--- src/rtl/out_channel_buffer_pkg.sv ---
// Shared types and helpers for the out-channel buffer (package out_channel_pkg).
// Optional word checker in the top is enabled with `define OUT_CHECK_EN.
package out_channel_pkg;

  typedef enum logic [1:0] {
    RUN   = 2'd0,
    DRAIN = 2'd1,
    DONE  = 2'd2
  } state_t;

  localparam int MEMORY_ELEMENT_WIDTH = 12;

  // Ceiling log2; pointer index width for a power-of-two depth.
  function automatic int clog2(input int value);
    int r;
    r = 0;
    for (int i = 0; i < 31; i++) begin
      if ((1 << i) < value) r = i + 1;
    end
    return r;
  endfunction

endpackage

--- src/rtl/out_channel_buffer_fifo.sv ---
// out_fifo: word storage with wrap-bit pointers. A write into a full FIFO is
// only accepted when a read happens in the same cycle. Head is read
// combinationally from registered storage, so there is no write-to-read bypass.
module out_fifo
  import out_channel_pkg::*;
#(
  parameter int W = MEMORY_ELEMENT_WIDTH,
  parameter int N = 8
) (
  input  logic         clock,
  input  logic         reset,
  input  logic         wr_req,
  input  logic [W-1:0] wr_data,
  input  logic         rd_req,
  output logic         wr_ok,
  output logic         rd_ok,
  output logic [W-1:0] rd_data,
  output logic         empty
);

  localparam int AW = clog2(N);

  logic [AW:0]  wr_ptr;
  logic [AW:0]  rd_ptr;
  logic [W-1:0] mem [N];
  logic         full;

  assign empty   = (wr_ptr == rd_ptr);
  assign full    = (wr_ptr[AW] != rd_ptr[AW]) && (wr_ptr[AW-1:0] == rd_ptr[AW-1:0]);
  assign rd_ok   = rd_req && !empty;
  assign wr_ok   = wr_req && (!full || rd_ok);
  // Drive zero when empty so the head is clean out of reset.
  assign rd_data = empty ? '0 : mem[rd_ptr[AW-1:0]];

  // Pointers advance modulo 2*N; the extra MSB separates full from empty.
  always_ff @(posedge clock or negedge reset) begin
    if (!reset) begin
      wr_ptr <= '0;
      rd_ptr <= '0;
    end else begin
      if (wr_ok) wr_ptr <= wr_ptr + 1'b1;
      if (rd_ok) rd_ptr <= rd_ptr + 1'b1;
    end
  end

  // Storage is data only; contents are meaningless until written.
  always_ff @(posedge clock) begin
    if (wr_ok) mem[wr_ptr[AW-1:0]] <= wr_data;
  end

endmodule

--- src/rtl/out_channel_buffer.sv ---
// out_channel_buffer: captures interpreter `out` words into a FIFO, streams
// them over valid/ready, and on prog_finished drains and reports
// finished/success. Define OUT_CHECK_EN to compare delivered words against
// the Expected table.
module out_channel_buffer
  import out_channel_pkg::*;
#(
  parameter int MemoryElementWidth = MEMORY_ELEMENT_WIDTH,
  parameter int NOut               = 8,
  parameter int NExpected          = 3,
  parameter logic [NExpected*MemoryElementWidth-1:0] Expected = {12'd1, 12'd0, 12'd3}
) (
  input  logic                          clock,
  input  logic                          reset,
  input  logic                          in_valid,
  input  logic [MemoryElementWidth-1:0] in_data,
  input  logic                          prog_finished,
  output logic                          out_valid,
  input  logic                          out_ready,
  output logic [MemoryElementWidth-1:0] out_data,
  output logic [15:0]                   word_count,
  output logic                          overflow,
  output logic                          finished,
  output logic                          success
);

  // Reject unusable configurations at elaboration.
  if ((NOut < 2) || ((NOut & (NOut - 1)) != 0) || (NExpected < 1) ||
      ($bits(Expected) != NExpected * MemoryElementWidth)) begin : g_bad_config
    $error("out_channel_buffer: invalid parameters");
  end

  state_t state;
  state_t state_next;
  logic   capture_req;
  logic   wr_ok;
  logic   xfer;
  logic   fifo_empty;
  logic   drop;
  logic   pass_now;

  assign capture_req = in_valid && (state == RUN);
  assign drop        = capture_req && !wr_ok;
  assign out_valid   = !fifo_empty;
  assign finished    = (state == DONE);

  out_fifo #(
    .W (MemoryElementWidth),
    .N (NOut)
  ) u_fifo (
    .clock   (clock),
    .reset   (reset),
    .wr_req  (capture_req),
    .wr_data (in_data),
    .rd_req  (out_ready),
    .wr_ok   (wr_ok),
    .rd_ok   (xfer),
    .rd_data (out_data),
    .empty   (fifo_empty)
  );

`ifdef OUT_CHECK_EN
  logic mismatch;
  int   exp_base;

  assign exp_base = int'(word_count) * MemoryElementWidth;
  assign pass_now = !overflow && !mismatch && (int'(word_count) == NExpected);

  // Sticky flag: any of the first NExpected delivered words differs from the table.
  always_ff @(posedge clock or negedge reset) begin
    if (!reset) begin
      mismatch <= 1'b0;
    end else if (xfer && (int'(word_count) < NExpected) &&
                 (out_data != Expected[exp_base +: MemoryElementWidth])) begin
      mismatch <= 1'b1;
    end
  end
`else
  assign pass_now = !overflow;
`endif

  // State register.
  always_ff @(posedge clock or negedge reset) begin
    if (!reset) state <= RUN;
    else        state <= state_next;
  end

  // Next state: RUN until prog_finished, DRAIN until empty, then DONE forever.
  always_comb begin
    state_next = state;
    case (state)
      RUN:     if (prog_finished) state_next = DRAIN;
      DRAIN:   if (fifo_empty)    state_next = DONE;
      DONE:    state_next = DONE;
      default: state_next = RUN;
    endcase
  end

  // Delivered-word counter (saturating), sticky overflow, and success latched on entering DONE.
  always_ff @(posedge clock or negedge reset) begin
    if (!reset) begin
      word_count <= '0;
      overflow   <= 1'b0;
      success    <= 1'b0;
    end else begin
      if (xfer && (word_count != 16'hFFFF)) word_count <= word_count + 16'd1;
      if (drop) overflow <= 1'b1;
      if ((state == DRAIN) && fifo_empty) success <= pass_now;
    end
  end

endmodule

--- config.mk ---
export PLATFORM = asap7
export DESIGN_NAME = out_channel_buffer
export DESIGN_NICKNAME = d
export VERILOG_FILES = /design/src/rtl/out_channel_buffer_pkg.sv /design/src/rtl/out_channel_buffer_fifo.sv /design/src/rtl/out_channel_buffer.sv
export SDC_FILE = /design/constraint.sdc
export NUM_CORES = 1
export LEC_CHECK = 0
export ABC_AREA = 1
export BUFFER_PORTS_ARGS = -buffer_cell BUFx2_ASAP7_75t_R
export CAP_MARGIN = 25
export CORE_MARGIN = 1.5
export CORE_UTILIZATION = 45
export CORNER = WC
export CTS_BUF_LIST = BUFx16f_ASAP7_75t_R
export DETAILED_ROUTE_END_ITERATION = 10
export RECOVER_POWER = 25
export SYNTH_ARGS = -nofsm -noshare
export SYNTH_HDL_FRONTEND = slang
export SYNTH_HIERARCHICAL = 1
export SYNTH_MINIMUM_KEEP_SIZE = 0
export SYNTH_SLANG_ARGS = --single-unit
--- constraint.sdc ---
# times in ps, capacitances in fF
create_clock -name clock -period 1090 [get_ports clock]
set_input_delay 54.5 -clock clock [delete_from_list [all_inputs] [get_ports clock]]
set_output_delay 54.5 -clock clock [all_outputs]
set_load 5 [all_outputs]
==> results of run 1 <==
cell families after synthesis:
kind of cell / count (synthesis) / synth area share (%)
XOR/XNOR: 26 / 3.43
AO/OA/AOI/OAI: 179 / 16.5
other: 2 / 0.0710
AND/OR/NAND/NOR: 353 / 36.3
flip-flops: 124 / 31.3
buffers and inverters: 219 / 12.3
state kept, by name (all words and copies together), names as in the netlist:
| signal | flops |
|---|---|
| word_count | 16 |
| u_fifo/mem | 96 |
| u_fifo/wr_ptr | 4 |
| u_fifo/rd_ptr | 4 |
| success | 1 |
| state | 2 |
| overflow | 1 |
synthesized netlist by cell type:
master,instances,area [um^2]
AND3x1_ASAP7_75t_R,35,3.06
AOI221x1_ASAP7_75t_R,12,2.45
NOR3x1_ASAP7_75t_R,3,0.481
NAND2x2_ASAP7_75t_R,105,15.3
AND2x2_ASAP7_75t_R,9,0.787
BUFx3_ASAP7_75t_R,2,0.175
XOR2x1_ASAP7_75t_R,4,0.700
OR3x1_ASAP7_75t_R,24,2.10
XOR2x2_ASAP7_75t_R,14,2.25
OR2x2_ASAP7_75t_R,1,0.0875
OAI21x1_ASAP7_75t_R,107,12.5
BUFx4f_ASAP7_75t_R,2,0.233
DFFASRHQNx1_ASAP7_75t_R,28,10.6
BUFx2_ASAP7_75t_R,50,3.65
TIEHIx1_ASAP7_75t_R,2,0.0875
NOR2x1_ASAP7_75t_R,24,2.10
AOI21x1_ASAP7_75t_R,7,0.816
XNOR2x2_ASAP7_75t_R,8,1.28
DFFHQNx1_ASAP7_75t_R,96,28.0
AO21x1_ASAP7_75t_R,53,4.64
BUFx12f_ASAP7_75t_R,12,3.15
BUFx5_ASAP7_75t_R,9,1.05
INVx2_ASAP7_75t_R,3,0.175
NAND2x1_ASAP7_75t_R,47,4.11
NOR2x2_ASAP7_75t_R,4,0.583
NAND3x1_ASAP7_75t_R,100,16.0
AND4x1_ASAP7_75t_R,1,0.102
BUFx6f_ASAP7_75t_R,6,0.875
INVx1_ASAP7_75t_R,135,5.90
cell type report:
type                       instances  area [um^2]
clock buffer                      21         6.74
clock inverter                    11         1.69
fill                            1394          136
inverter                         138         6.05
multi-input combinational        558         69.4
sequential                       124         38.6
tap                              120         3.50
tie                               28         1.22
timing repair buffer              66         4.99
per-layer routing:
layer / track usage, % / vias to the layer above
M4: 1.49 / 54
M3: 15.5 / 288
M2: 20.1 / 4317
M7: 0 / -
M6: 0 / 0
M5: 1.90 / 2
M1: - / 2891
stage by stage:
| step | cells | hold slack [ps] | instance area [um^2] | power [mW] | setup slack [ps] |
|---|---|---|---|---|---|
| 3_5_place_dp | 1034 | 95.3 | 124 | 0.619 | 457 |
| 6_report | 1066 | 11.5 | 132 | 0.779 | 355 |
| 4_1_cts | 1066 | 12.1 | 132 | 0.783 | 358 |
| 3_3_place_gp | 1034 | 94.8 | 124 | 0.617 | 454 |
| 5_1_grt | 1066 | 15.7 | 132 | 0.807 | 328 |
| 2_1_floorplan | 929 | 26.3 | 124 | 0.588 | 622 |
cells in the final DEF (no fill, tap or decap), types with 35 or more instances in the layout:
cell type	count
OAI21x1_ASAP7_75t_R	107
NAND3x1_ASAP7_75t_R	100
INVx1_ASAP7_75t_R	137
DFFHQNx1_ASAP7_75t_R	96
NAND2x2_ASAP7_75t_R	105
AND3x1_ASAP7_75t_R	35
NAND2x1_ASAP7_75t_R	47
AO21x1_ASAP7_75t_R	53
BUFx2_ASAP7_75t_R	62
how the worst min path moves through the flow:
stage / end / slack, ps / cells past startpoint
final: word_count[13] / 12 / 1
after global routing: word_count[15] / 16 / 1
after CTS: overflow / 12 / 1
after detailed placement: u_fifo/mem[4][6] / 95 / 3
after global placement: u_fifo/mem[4][5] / 95 / 3
after floorplan: overflow / 26 / 0
power by group through the flow:
stage	Combinational, mW	Sequential, mW	Clock (mW)
after floorplan	0.377	0.211	0
after global placement	0.392	0.226	0
after detailed placement	0.393	0.225	0
after CTS	0.394	0.223	0.166
after global routing	0.411	0.225	0.171
final	0.392	0.222	0.165
==> results, run 1 <==
- In this run, the combinational gates consume roughly half of the power.
- Global routing used under 10% of the available tracks.
- The first-pass GRT wire length is around 3800 um.
- The cell area that synthesis handed to floorplanning was around 120 um^2.
- The worst setup path is captured at an output pin.
- The share of layout cells above drive strength 1 is roughly a quarter.
- The count of unique library cells instantiated by Yosys is 29.
- Once detail routing completed, the nets flagged for antenna violations numbered 0.
- The startpoint identified for the worst register-to-register timing path is u_fifo/rd_ptr[2].
- The number of buffers on the longest clock path is 2.
- For the worst setup path, the data required time is 1036 ps.
- The sequential share of the synthesized area is between 30% and 40%.
- The number of buffers created by CTS is 17.
- The most numerous cell type found on the critical path is BUFx2_ASAP7_75t_R.
- Net switching is between 40% and 50% of the power.
- After floorplanning, the core was divided into 60 placement rows.
- The endpoint of the worst setup timing path is out_data[10].
- The total I/O pin count is 49.
- For this design the ratio of total power to cell area is around 5900 nW/um^2.
- The latest clock arrival within the worst-skew pair is ~90 ps.
- The highest-delay cell along the critical path is DFFASRHQNx1_ASAP7_75t_R.
- The length of routed wiring on M2 is ~1100 um.
- TritonCTS built the clock tree.
- The run finished with clean final reports.
- The number of antenna cells inserted is 0.
- The dominant delay contributor by cell family on the critical path is buffers and inverters.
- Before antenna repair, the detailed router went through 4 iterations.
- The net load switching power is between 0.3 and 0.4 mW.
- The launch point of the worst path is u_fifo/rd_ptr[0].
- The arrival time reported for the critical path endpoint is 681 ps.
- Setup repair after global routing left no endpoint under its margin.
- The startpoint class of the critical path is a register.
- The final total negative setup slack is 0 ps.
- The final routed wirelength across all metal layers is about 2500 um.
- Entering global routing, the biggest net connects 68 pins.
- The total number of yosys warnings is 33.
- Across all layers, the routed design uses around 7600 vias.
- The max-slew violation total from the final report is 0.
- The die outline width is slightly below 20 um.
- Detailed routing placed a total of 1200 um of wire on M3.
- The via count of the first global-routing pass is roughly 6700.
- The count of buffers added on input and output ports is 48.
- At the end of the flow the core is filled with cells to between 40% and 50%.
- The DRC violation total after the first TritonRoute iteration is 142.
- The remaining global-route overflow is 0.
- Along the worst path, the maximum fanout reaches 23.
- The final routed wire length divided by cell count is between 2 and 2.5 um.
- In the routed design, unresolved DRC markers number 0.
- The critical path's largest stage delay is 148 ps.
- The sequential power share is roughly 28%.
- The number of gates resized after CTS was 0.
- Using the TritonRoute via totals, the vias-per-cell ratio works out to between 7 and 8.
- The critical path goes through BUFx2 -> NOR2x1 -> BUFx2 -> NAND2x1 -> AND3x1 -> AOI221x1 -> BUFx2.
- The largest vdd supply drop is between 2 and 2.5 mV.
- The placer's final routability congestion estimate is between 0.5 and 0.6.
- The net count of the finished layout is 950.
- The starting utilization of the core area is between 40% and 50%.
- The portion of total power attributed to the clock network is 21.2%.
- The gate count of the mapped netlist is between 900 and 1000.
- The capture instance of the worst register-to-register path is u_fifo/mem[2][2].
- The worst pin sits at a relative slew slack of under 10%.
- The clock slew seen by the registers of the worst setup and hold paths is around 18 ps.
- The design internal power is between 0.4 and 0.5 mW.
- The core outline area is 268 um^2.
- The detailed placement HPWL is about 1600 um.
- Across the routed clock network, the largest skew measured is about 13 ps.
- In this run the number of cells on the critical path is 7.
- The highest clock rate is 1360 MHz.
- The max capacitance violation total is 0.
- Setup violations remaining at the end of the flow were counted as 0.
- The reg2reg setup slack is about 440 ps.
- The clock root buffer master is BUFx16f_ASAP7_75t_R.
- The H-tree depth is 4.
- The worst path needs 735 ps of the cycle, external delays included.
- The critical path contains buffers and inverters numbering 3 combined.
- In this run the mean area of a mapped cell was ~0.14 um^2.
- In this run, synthesis produced a sequential element count of roughly 120.
- Buffers added to address setup during post-CTS repair amount to 0.
- The clock drives 124 sinks.
- The analysis attributes to cell leakage a power of roughly 1300 nW.
- The worst setup path is of the reg2out kind.
- Detailed routing placed a total of ~140 um of wire on M4.
- The number of failing hold endpoints at the final stage is 0.
- The signed area change from the synthesized netlist to the final layout is 7.21%.
- The number of cells traversed by the worst register-to-register path is 7.
- The worst hold path belongs to the class in2async.
- After clock tree synthesis, the flow added hold-fix buffers numbering 0.
- The final worst-path cycle share is around two thirds.
- For the pin with the worst max-slew slack, the measured transition is slightly below 300 ps.
- The floorplan step defined a die boundary enclosing approximately 380 um^2.
- Measured along the y axis, the die boundary spans slightly below 20 um.
(Power assumes the default switching activity.)
==> run 2, diff against run 1 <==
- clock period: 1090 -> 733 ps (I/O delays scaled with it)
==> run 2 against run 1 <==
Net effect:
- core utilization grew 0.31 points
- power is 48% higher
- largest power group unchanged
- clock-buffer cell count down 2
- combinational power up 51%
- first-iteration DRC count down 41%
- register-to-register slack worse by 310 ps
- critical path type unchanged
- clock power is 44% higher
- sequential share of layout area fell by 0.18 points
- wire length decreased by 2.9%
- die area stayed put
- critical path depth unchanged
- cell count increased by 0.75%
==> results, run 2 (same netlist as run 1, synthesis figures left out) <==
- The floorplan die height is 19.6 um (unchanged).
- The number of buffers created by CTS is 17 (unchanged).
- The leading cell type in the layout, fill and taps excluded is INVx1_ASAP7_75t_R (unchanged).
- The post-route antenna net violation count is 0 (unchanged).
- Most used cells in the layout excluding fill and tap cells: 137 x INVx1_ASAP7_75t_R, 107 x OAI21x1_ASAP7_75t_R, 105 x NAND2x2_ASAP7_75t_R (unchanged).
- The total I/O pin count is 49 (unchanged).
- The share of layout cells above drive strength 1 is 26.0% (was 25.4%).
- The count of vias placed by the detailed router is 7431 (was 7552).
- The minimum clock period is 675 ps.
- The signed area change from the synthesized netlist to the final layout is 7.89% (was 7.21%).
- The remaining routing DRC violations is 0 (unchanged).
- The worst relative slew slack was 16.4% (was 8.11%).
- The worst hold path stage count is 3.
- The number of endpoints failing setup at the final stage was 0 (unchanged).
- The number of failing hold endpoints at the final stage is 0 (unchanged).
- The path type of the worst min-delay path is in2reg (was in2async).
- The max capacitance violation total is 0 (unchanged).
- The core outline area came to 268 um^2 (unchanged).
- The number of buffers on the longest clock path is 2 (unchanged).
- The detailed placement HPWL came to 1610 um (was 1650 um).
- The fill cell instance count of the final layout is 1399 (was 1394).
- Result of the run: completed (unchanged).
- The leakage power summed over all cells is 1340 nW (was 1330 nW).
- The number of port buffers was 48 (unchanged).
- The max-slew violation total from the final report was 0 (unchanged).
- The number of flip-flops in the largest register is 96 (unchanged).
- The final total negative setup slack is 0 ps (unchanged).
- The number of antenna cells inserted is 0 (unchanged).
- Derived from the worst setup path, the maximum achievable clock frequency is around 1500 MHz.
- The number of cells traversed by the worst register-to-register path is 7 (unchanged).
- The H-tree depth is 4 (unchanged).
- The overall global routing resource usage is 7.85% (was 8.01%).
- The post-route non-filler standard cell count is 1074 (was 1066).
- Setup repair after global routing missed its margin: false (unchanged).
- The total die area is 382 um^2 (unchanged).
- The length of the first detailed-routing pass in iterations came to 4 (unchanged).
- The final routed wire length divided by cell count is 2.25 um (was 2.34 um).
- The die outline width is 19.6 um (unchanged).
- The first-pass GRT wire length is 3770 um (was 3820 um).
- The length of routed wiring on M2 came to 998 um (was 1100 um).
- The final net count is 958 (was 950).
- The transition time at the pin with the least slew margin is 268 ps (was 294 ps).
- The via count normalized by instance count is 6.92 (was 7.08).
- The via count of the first global-routing pass was 6771 (was 6742).
- The startpoint class of the critical path is a register (unchanged).
- The power per unit of standard cell area is 8660 nW/um^2 (was 5900 nW/um^2).
- The kind of end point of the critical path was an output pin (unchanged).
- The clock slew seen by the registers of the worst setup and hold paths is 17 ps (was 18 ps).
- The buffers inserted during post-CTS setup optimization is 0 (unchanged).
- The length of routed M4 wiring is 139 um (unchanged).
- The peak fanout along the critical path is 26 (was 23).
- The remaining global-route overflow is 0 (unchanged).
- The final worst-path cycle share is between 90 and 100%.
- The final routed wirelength across all metal layers came to 2420 um (was 2490 um).
- The number of placed instances with taps included is 1041 (was 1034).
- The starting utilization of the core area was 46.1% (unchanged).
- The number of clock sinks seen by CTS is 124 (unchanged).
- The number of rows created at floorplan was 60 (unchanged).
- The placer's final routability congestion estimate is 0.544 (was 0.531).
- The path type of the worst setup path is reg2out (unchanged).
- The latest clock arrival within the worst-skew pair was 87 ps (was 88 ps).
- The DRC violation total after the first TritonRoute iteration is 84 (was 142).
- The maximum number of pins on one net before global-route repair was 58 (was 68).
- The TritonCTS clock tree is built (unchanged).
- The final setup skew is 12.8 ps (was 13.4 ps).
- The largest vdd supply drop came to 3.19 mV (was 2.13 mV).
- The wire length on M3 is 1230 um (was 1200 um).
- The arrival time reported for the critical path endpoint is 639 ps (was 681 ps).
- The required time reported for the critical path endpoint was 696 ps (was 1036 ps).
- The clock root buffer master is BUFx16f_ASAP7_75t_R (unchanged).
-- run 2: changes by cell type in the layout (fill, tap and decap cells not counted), sizes merged --
cell | before | now
BUF | 87 | 93
CKINVDC | 3 | 5
-- run 2: cell type report --
| type | count | area, um^2 | area share (%) |
|---|---|---|---|
| flip-flops and latches | 124 | 38.6 | 29.0 |
| tie cells | 28 | 1.22 | 0.921 |
| well taps | 120 | 3.50 | 2.63 |
| clock inverters | 13 | 2.45 | 1.84 |
| repair buffers | 74 | 5.70 | 4.29 |
| inverters | 138 | 6.05 | 4.55 |
| clock buffers | 19 | 6.09 | 4.58 |
| multi-input cells | 558 | 69.4 | 52.2 |
-- run 2: critical path: stages (launching register included) --
cell                     delay (ps)
DFFASRHQNx1_ASAP7_75t_R         109
BUFx2_ASAP7_75t_R                92
INVx1_ASAP7_75t_R                55
BUFx2_ASAP7_75t_R               100
AO21x1_ASAP7_75t_R               48
AO21x1_ASAP7_75t_R               35
AOI221x1_ASAP7_75t_R             41
BUFx2_ASAP7_75t_R                63
-- run 2: repair_timing --
item,4_1_cts,5_1_grt
hold buffers,1,0
gates resized for setup,0,0
hold endpoints to repair,28,0
-- run 2: layer usage --
metal  track usage, %  up-vias  share of wire, %
M6                  0        0                 0
M2               18.5     4192                41
M7                  0        -                 0
M1                  -     2908                 -
M5               1.72        0               2.2
M3               16.1      270                51
M4               1.75       61               5.8
-- run 2: power breakdown --
group	leakage (nW)	switching (mW)	internal (mW)	total, mW
clock	159	0.0890	0.148	0.238
sequential	342	0.0432	0.278	0.321
combinational	835	0.375	0.216	0.593
-- run 2: path summary, 6_finish.rpt --
check	start	end	slack, ps
worst max-delay path	u_fifo/rd_ptr[1]	out_data[2]	58
worst min-delay path	prog_finished	state[0]	4
worst max register to register	u_fifo/wr_ptr[0]	u_fifo/mem[6][1]	132
worst min register to register	overflow	success	93
max in group asynchronous	reset	u_fifo/wr_ptr[0]	675
min in group asynchronous	reset	word_count[15]	9
-- run 2: stage by stage --
stage | area [um^2] | setup slack [ps] | hold slack [ps] | total power, mW | util [%]
after global routing | 133 | 28.8 | 2.35 | 1.19 | 49.7
after detailed placement | 124 | 148 | 83.8 | 0.923 | 46.5
after global placement | 124 | 148 | 83.3 | 0.920 | 46.5
after floorplan | 124 | 265 | 8.40 | 0.874 | -
after CTS | 133 | 58.7 | 2.31 | 1.16 | 49.7
final | 133 | 57.6 | 3.53 | 1.15 | 49.7
==> run 3, diff against run 2 <==
- CORE_MARGIN: 1.5 -> 1
- SLEW_MARGIN: not set -> 40
==> run 3 against run 2 <==
Net effect:
- setup slack better by 52 ps
- first-iteration DRC count decreased by 11%
- maximum frequency rose by 8.3%
- core utilization down 0.52 points
- power rose by 1.3%
- critical endpoint unchanged
- worst hold slack got worse by 0.10 ps
- via count is 2.1% higher
- cell count rose by 0.65%
==> results, run 3 (same netlist as run 1, synthesis figures left out) <==
- Result of the run: completed (unchanged).
- The startpoint of the worst-slack reg-to-reg timing path is u_fifo/wr_ptr[0] (unchanged).
- The number of rows created at floorplan is 61 (was 60).
- The final worst-path cycle share is 85.1% (was 92.1%).
- The sum of internal, switching and leakage power is 1.17 mW (was 1.15 mW).
- The transition time at the pin with the least slew margin is 181 ps (was 268 ps).
- The remaining global-route overflow is 0 (unchanged).
- The final setup skew is 8.15 ps (was 12.8 ps).
- The minimum clock period was 624 ps (was 675 ps).
- The highest-delay cell along the critical path was DFFASRHQNx1_ASAP7_75t_R (unchanged).
- The number of port buffers is 48 (unchanged).
- The TritonCTS clock tree is built (unchanged).
- The portion of total power attributed to the clock network came to 20.6% (about the same).
- The count of cells resized by post-cts repair is 0 (unchanged).
- The peak fanout along the critical path is 26 (unchanged).
- The capture instance of the worst register-to-register path is u_fifo/mem[4][6] (was u_fifo/mem[6][1]).
- The leading cell type in the layout, fill and taps excluded is INVx1_ASAP7_75t_R (unchanged).
- The length of the first detailed-routing pass in iterations is 3 (was 4).
- Ordered list of cells on the worst path: BUFx2 -> INVx1 -> BUFx2 -> AO21x1 -> AO21x1 -> AOI221x1 -> BUFx2 (unchanged).
- The kind of end point of the critical path was an output pin (unchanged).
- The number of failing hold endpoints at the final stage is 0 (unchanged).
- The worst relative slew slack came to 43.5% (was 16.4%).
- The path type of the worst setup path is reg2out (unchanged).
- The total I/O pin count is 49 (unchanged).
- The final routed wire length divided by cell count came to 2.31 um (was 2.25 um).
- The H-tree depth came to 4 (unchanged).
- The via count of the first global-routing pass was 6907 (was 6771).
- The power per unit of standard cell area was 8720 nW/um^2 (was 8660 nW/um^2).
- The number of buffers created by CTS is 17 (unchanged).
- The remaining routing DRC violations is 0 (unchanged).
- The clock slew seen by the registers of the worst setup and hold paths is 16 ps (was 17 ps).
- The final total negative setup slack is 0 ps (unchanged).
- The DRC violation total after the first TritonRoute iteration came to 75 (was 84).
- The starting utilization of the core area is 45.3% (was 46.1%).
- The final routed wirelength across all metal layers is 2500 um (was 2420 um).
- The number of buffers on the longest clock path came to 2 (unchanged).
- The portion of total power attributed to combinational logic came to 51.8% (was 51.5%).
- The total die area is 344 um^2 (was 382 um^2).
- The placer's final routability congestion estimate is 0.563 (was 0.544).
- Most used cells in the layout excluding fill and tap cells: 131 x INVx1_ASAP7_75t_R, 107 x OAI21x1_ASAP7_75t_R, 105 x NAND2x2_ASAP7_75t_R (was 137 x INVx1_ASAP7_75t_R, 107 x OAI21x1_ASAP7_75t_R, 105 x NAND2x2_ASAP7_75t_R).
- Setup repair after global routing missed its margin: false (unchanged).
- The number of endpoints failing setup at the final stage is 0 (unchanged).
- The startpoint class of the critical path was a register (unchanged).
- The number of antenna cells inserted is 0 (unchanged).
- The floorplan die height was 18.6 um (was 19.6 um).
- The post-route non-filler standard cell count was 1081 (was 1074).
- The reg2reg setup slack is 158 ps (was 132 ps).
- The design internal power was 0.661 mW (was 0.642 mW).
- The via count normalized by instance count was 7.02 (was 6.92).
- The overall global routing resource usage was 9.10% (was 7.85%).
- The latest clock arrival within the worst-skew pair is 83 ps (was 87 ps).
- The path type of the worst min-delay path is in2async (was in2reg).
- The number of cells traversed by the worst register-to-register path came to 9 (was 7).
- The sequential power share is 27.7% (was 27.9%).
- The max capacitance violation total is 0 (unchanged).
- The switching share of power is 43.2% (was 44.1%).
- The core outline area is 272 um^2 (was 268 um^2).
- The maximum number of pins on one net before global-route repair is 58 (unchanged).
- The count of vias placed by the detailed router is 7590 (was 7431).
- The required time reported for the critical path endpoint is 696 ps (about the same).
- The critical path's largest stage delay was 109 ps (about the same).
- The final net count is 964 (was 958).
- The largest vdd supply drop is 4.50 mV (was 3.19 mV).
- The max-slew violation total from the final report was 0 (unchanged).
- The detailed placement HPWL is 1710 um (was 1610 um).
- The number of clock sinks seen by CTS is 124 (unchanged).
- The post-route antenna net violation count was 0 (unchanged).
- The signed area change from the synthesized netlist to the final layout is 8.54% (was 7.89%).
- The net load switching power came to 0.504 mW (was 0.508 mW).
- The arrival time reported for the critical path endpoint is 587 ps (was 639 ps).
- The first-pass GRT wire length came to 3860 um (was 3770 um).
- The number of placed instances with taps included was 1046 (was 1041).
- The highest clock rate is 1600 MHz (was 1480 MHz).
- The share of layout cells above drive strength 1 is 27.0% (was 26.0%).
- The leakage power summed over all cells is 1390 nW (was 1340 nW).
- The number of flip-flops in the largest register is 96 (unchanged).
- The cell repeated most along the worst path was BUFx2_ASAP7_75t_R (unchanged).
- The clock root buffer master was BUFx16f_ASAP7_75t_R (unchanged).
- The die outline width is 18.6 um (was 19.6 um).
[run 3: cell count changes in the layout (fill, tap and decap cells not counted), moves of 2 or more]
cell	previous run	this run
INVx1_ASAP7_75t_R	137	131
CKINVDCx6p67_ASAP7_75t_R	2	0
BUFx6f_ASAP7_75t_R	3	1
INVx2_ASAP7_75t_R	2	11
BUFx3_ASAP7_75t_R	0	3
BUFx16f_ASAP7_75t_R	19	24
[run 3: worst max-delay path by stage]
stage	from	to	slack (ps)	cells after the start
2_1_floorplan	u_fifo/wr_ptr[3]	word_count[9]	265	9
6_report	u_fifo/rd_ptr[1]	out_data[2]	109	7
3_5_place_dp	u_fifo/wr_ptr[0]	u_fifo/wr_ptr[2]	191	7
4_1_cts	u_fifo/rd_ptr[1]	out_data[2]	106	7
3_3_place_gp	u_fifo/wr_ptr[0]	u_fifo/mem[0][0]	183	7
5_1_grt	u_fifo/rd_ptr[1]	out_data[2]	82	7
[run 3: critical path, delay by kind of cell (launching register included)]
family                 cells  cell delay, ps
AO/OA/AOI/OAI              3             121
buffers and inverters      4             264
flip-flops                 1             109
[run 3: through the flow]
stage	hold slack [ps]	util (%)	worst slack, ps	cell area (um^2)
detailed placement	39.4	46.1	191	125
global placement	84.9	45.6	183	124
finish	3.43	49.2	109	134
floorplan	8.40	-	265	124
CTS	1.75	49.0	106	133
global route	3.05	49.2	82.4	134
[run 3: repair_timing]
| item | CTS | global route |
|---|---|---|
| setup buffers | 0 | 0 |
| hold endpoints to repair | 28 | 0 |
| hold buffers | 2 | 0 |
[run 3: power by group through the flow]
stage	Clock (mW)	Sequential, mW	Combinational, mW
after floorplan	0	0.314	0.560
after global placement	0	0.327	0.590
after detailed placement	0	0.327	0.600
after CTS	0.241	0.323	0.602
after global routing	0.248	0.327	0.632
final	0.240	0.323	0.604
[run 3: layout make-up]
type,count,area (um^2)
inverters,138,6.14
tie cells,28,1.22
clock inverters,10,1.06
well taps,122,3.56
flip-flops and latches,124,38.6
multi-input cells,558,69.4
fillers,1402,138
repair buffers,80,7.10
clock buffers,21,6.74
[run 3: layer usage]
metal,wire (um),part of all wire (%),GRT usage [%]
M4,158,6.3,2.11
M6,0,0,0
M2,1090,43,22.7
M3,1210,48,17.8
M7,0,0,0
M5,43,1.7,1.91
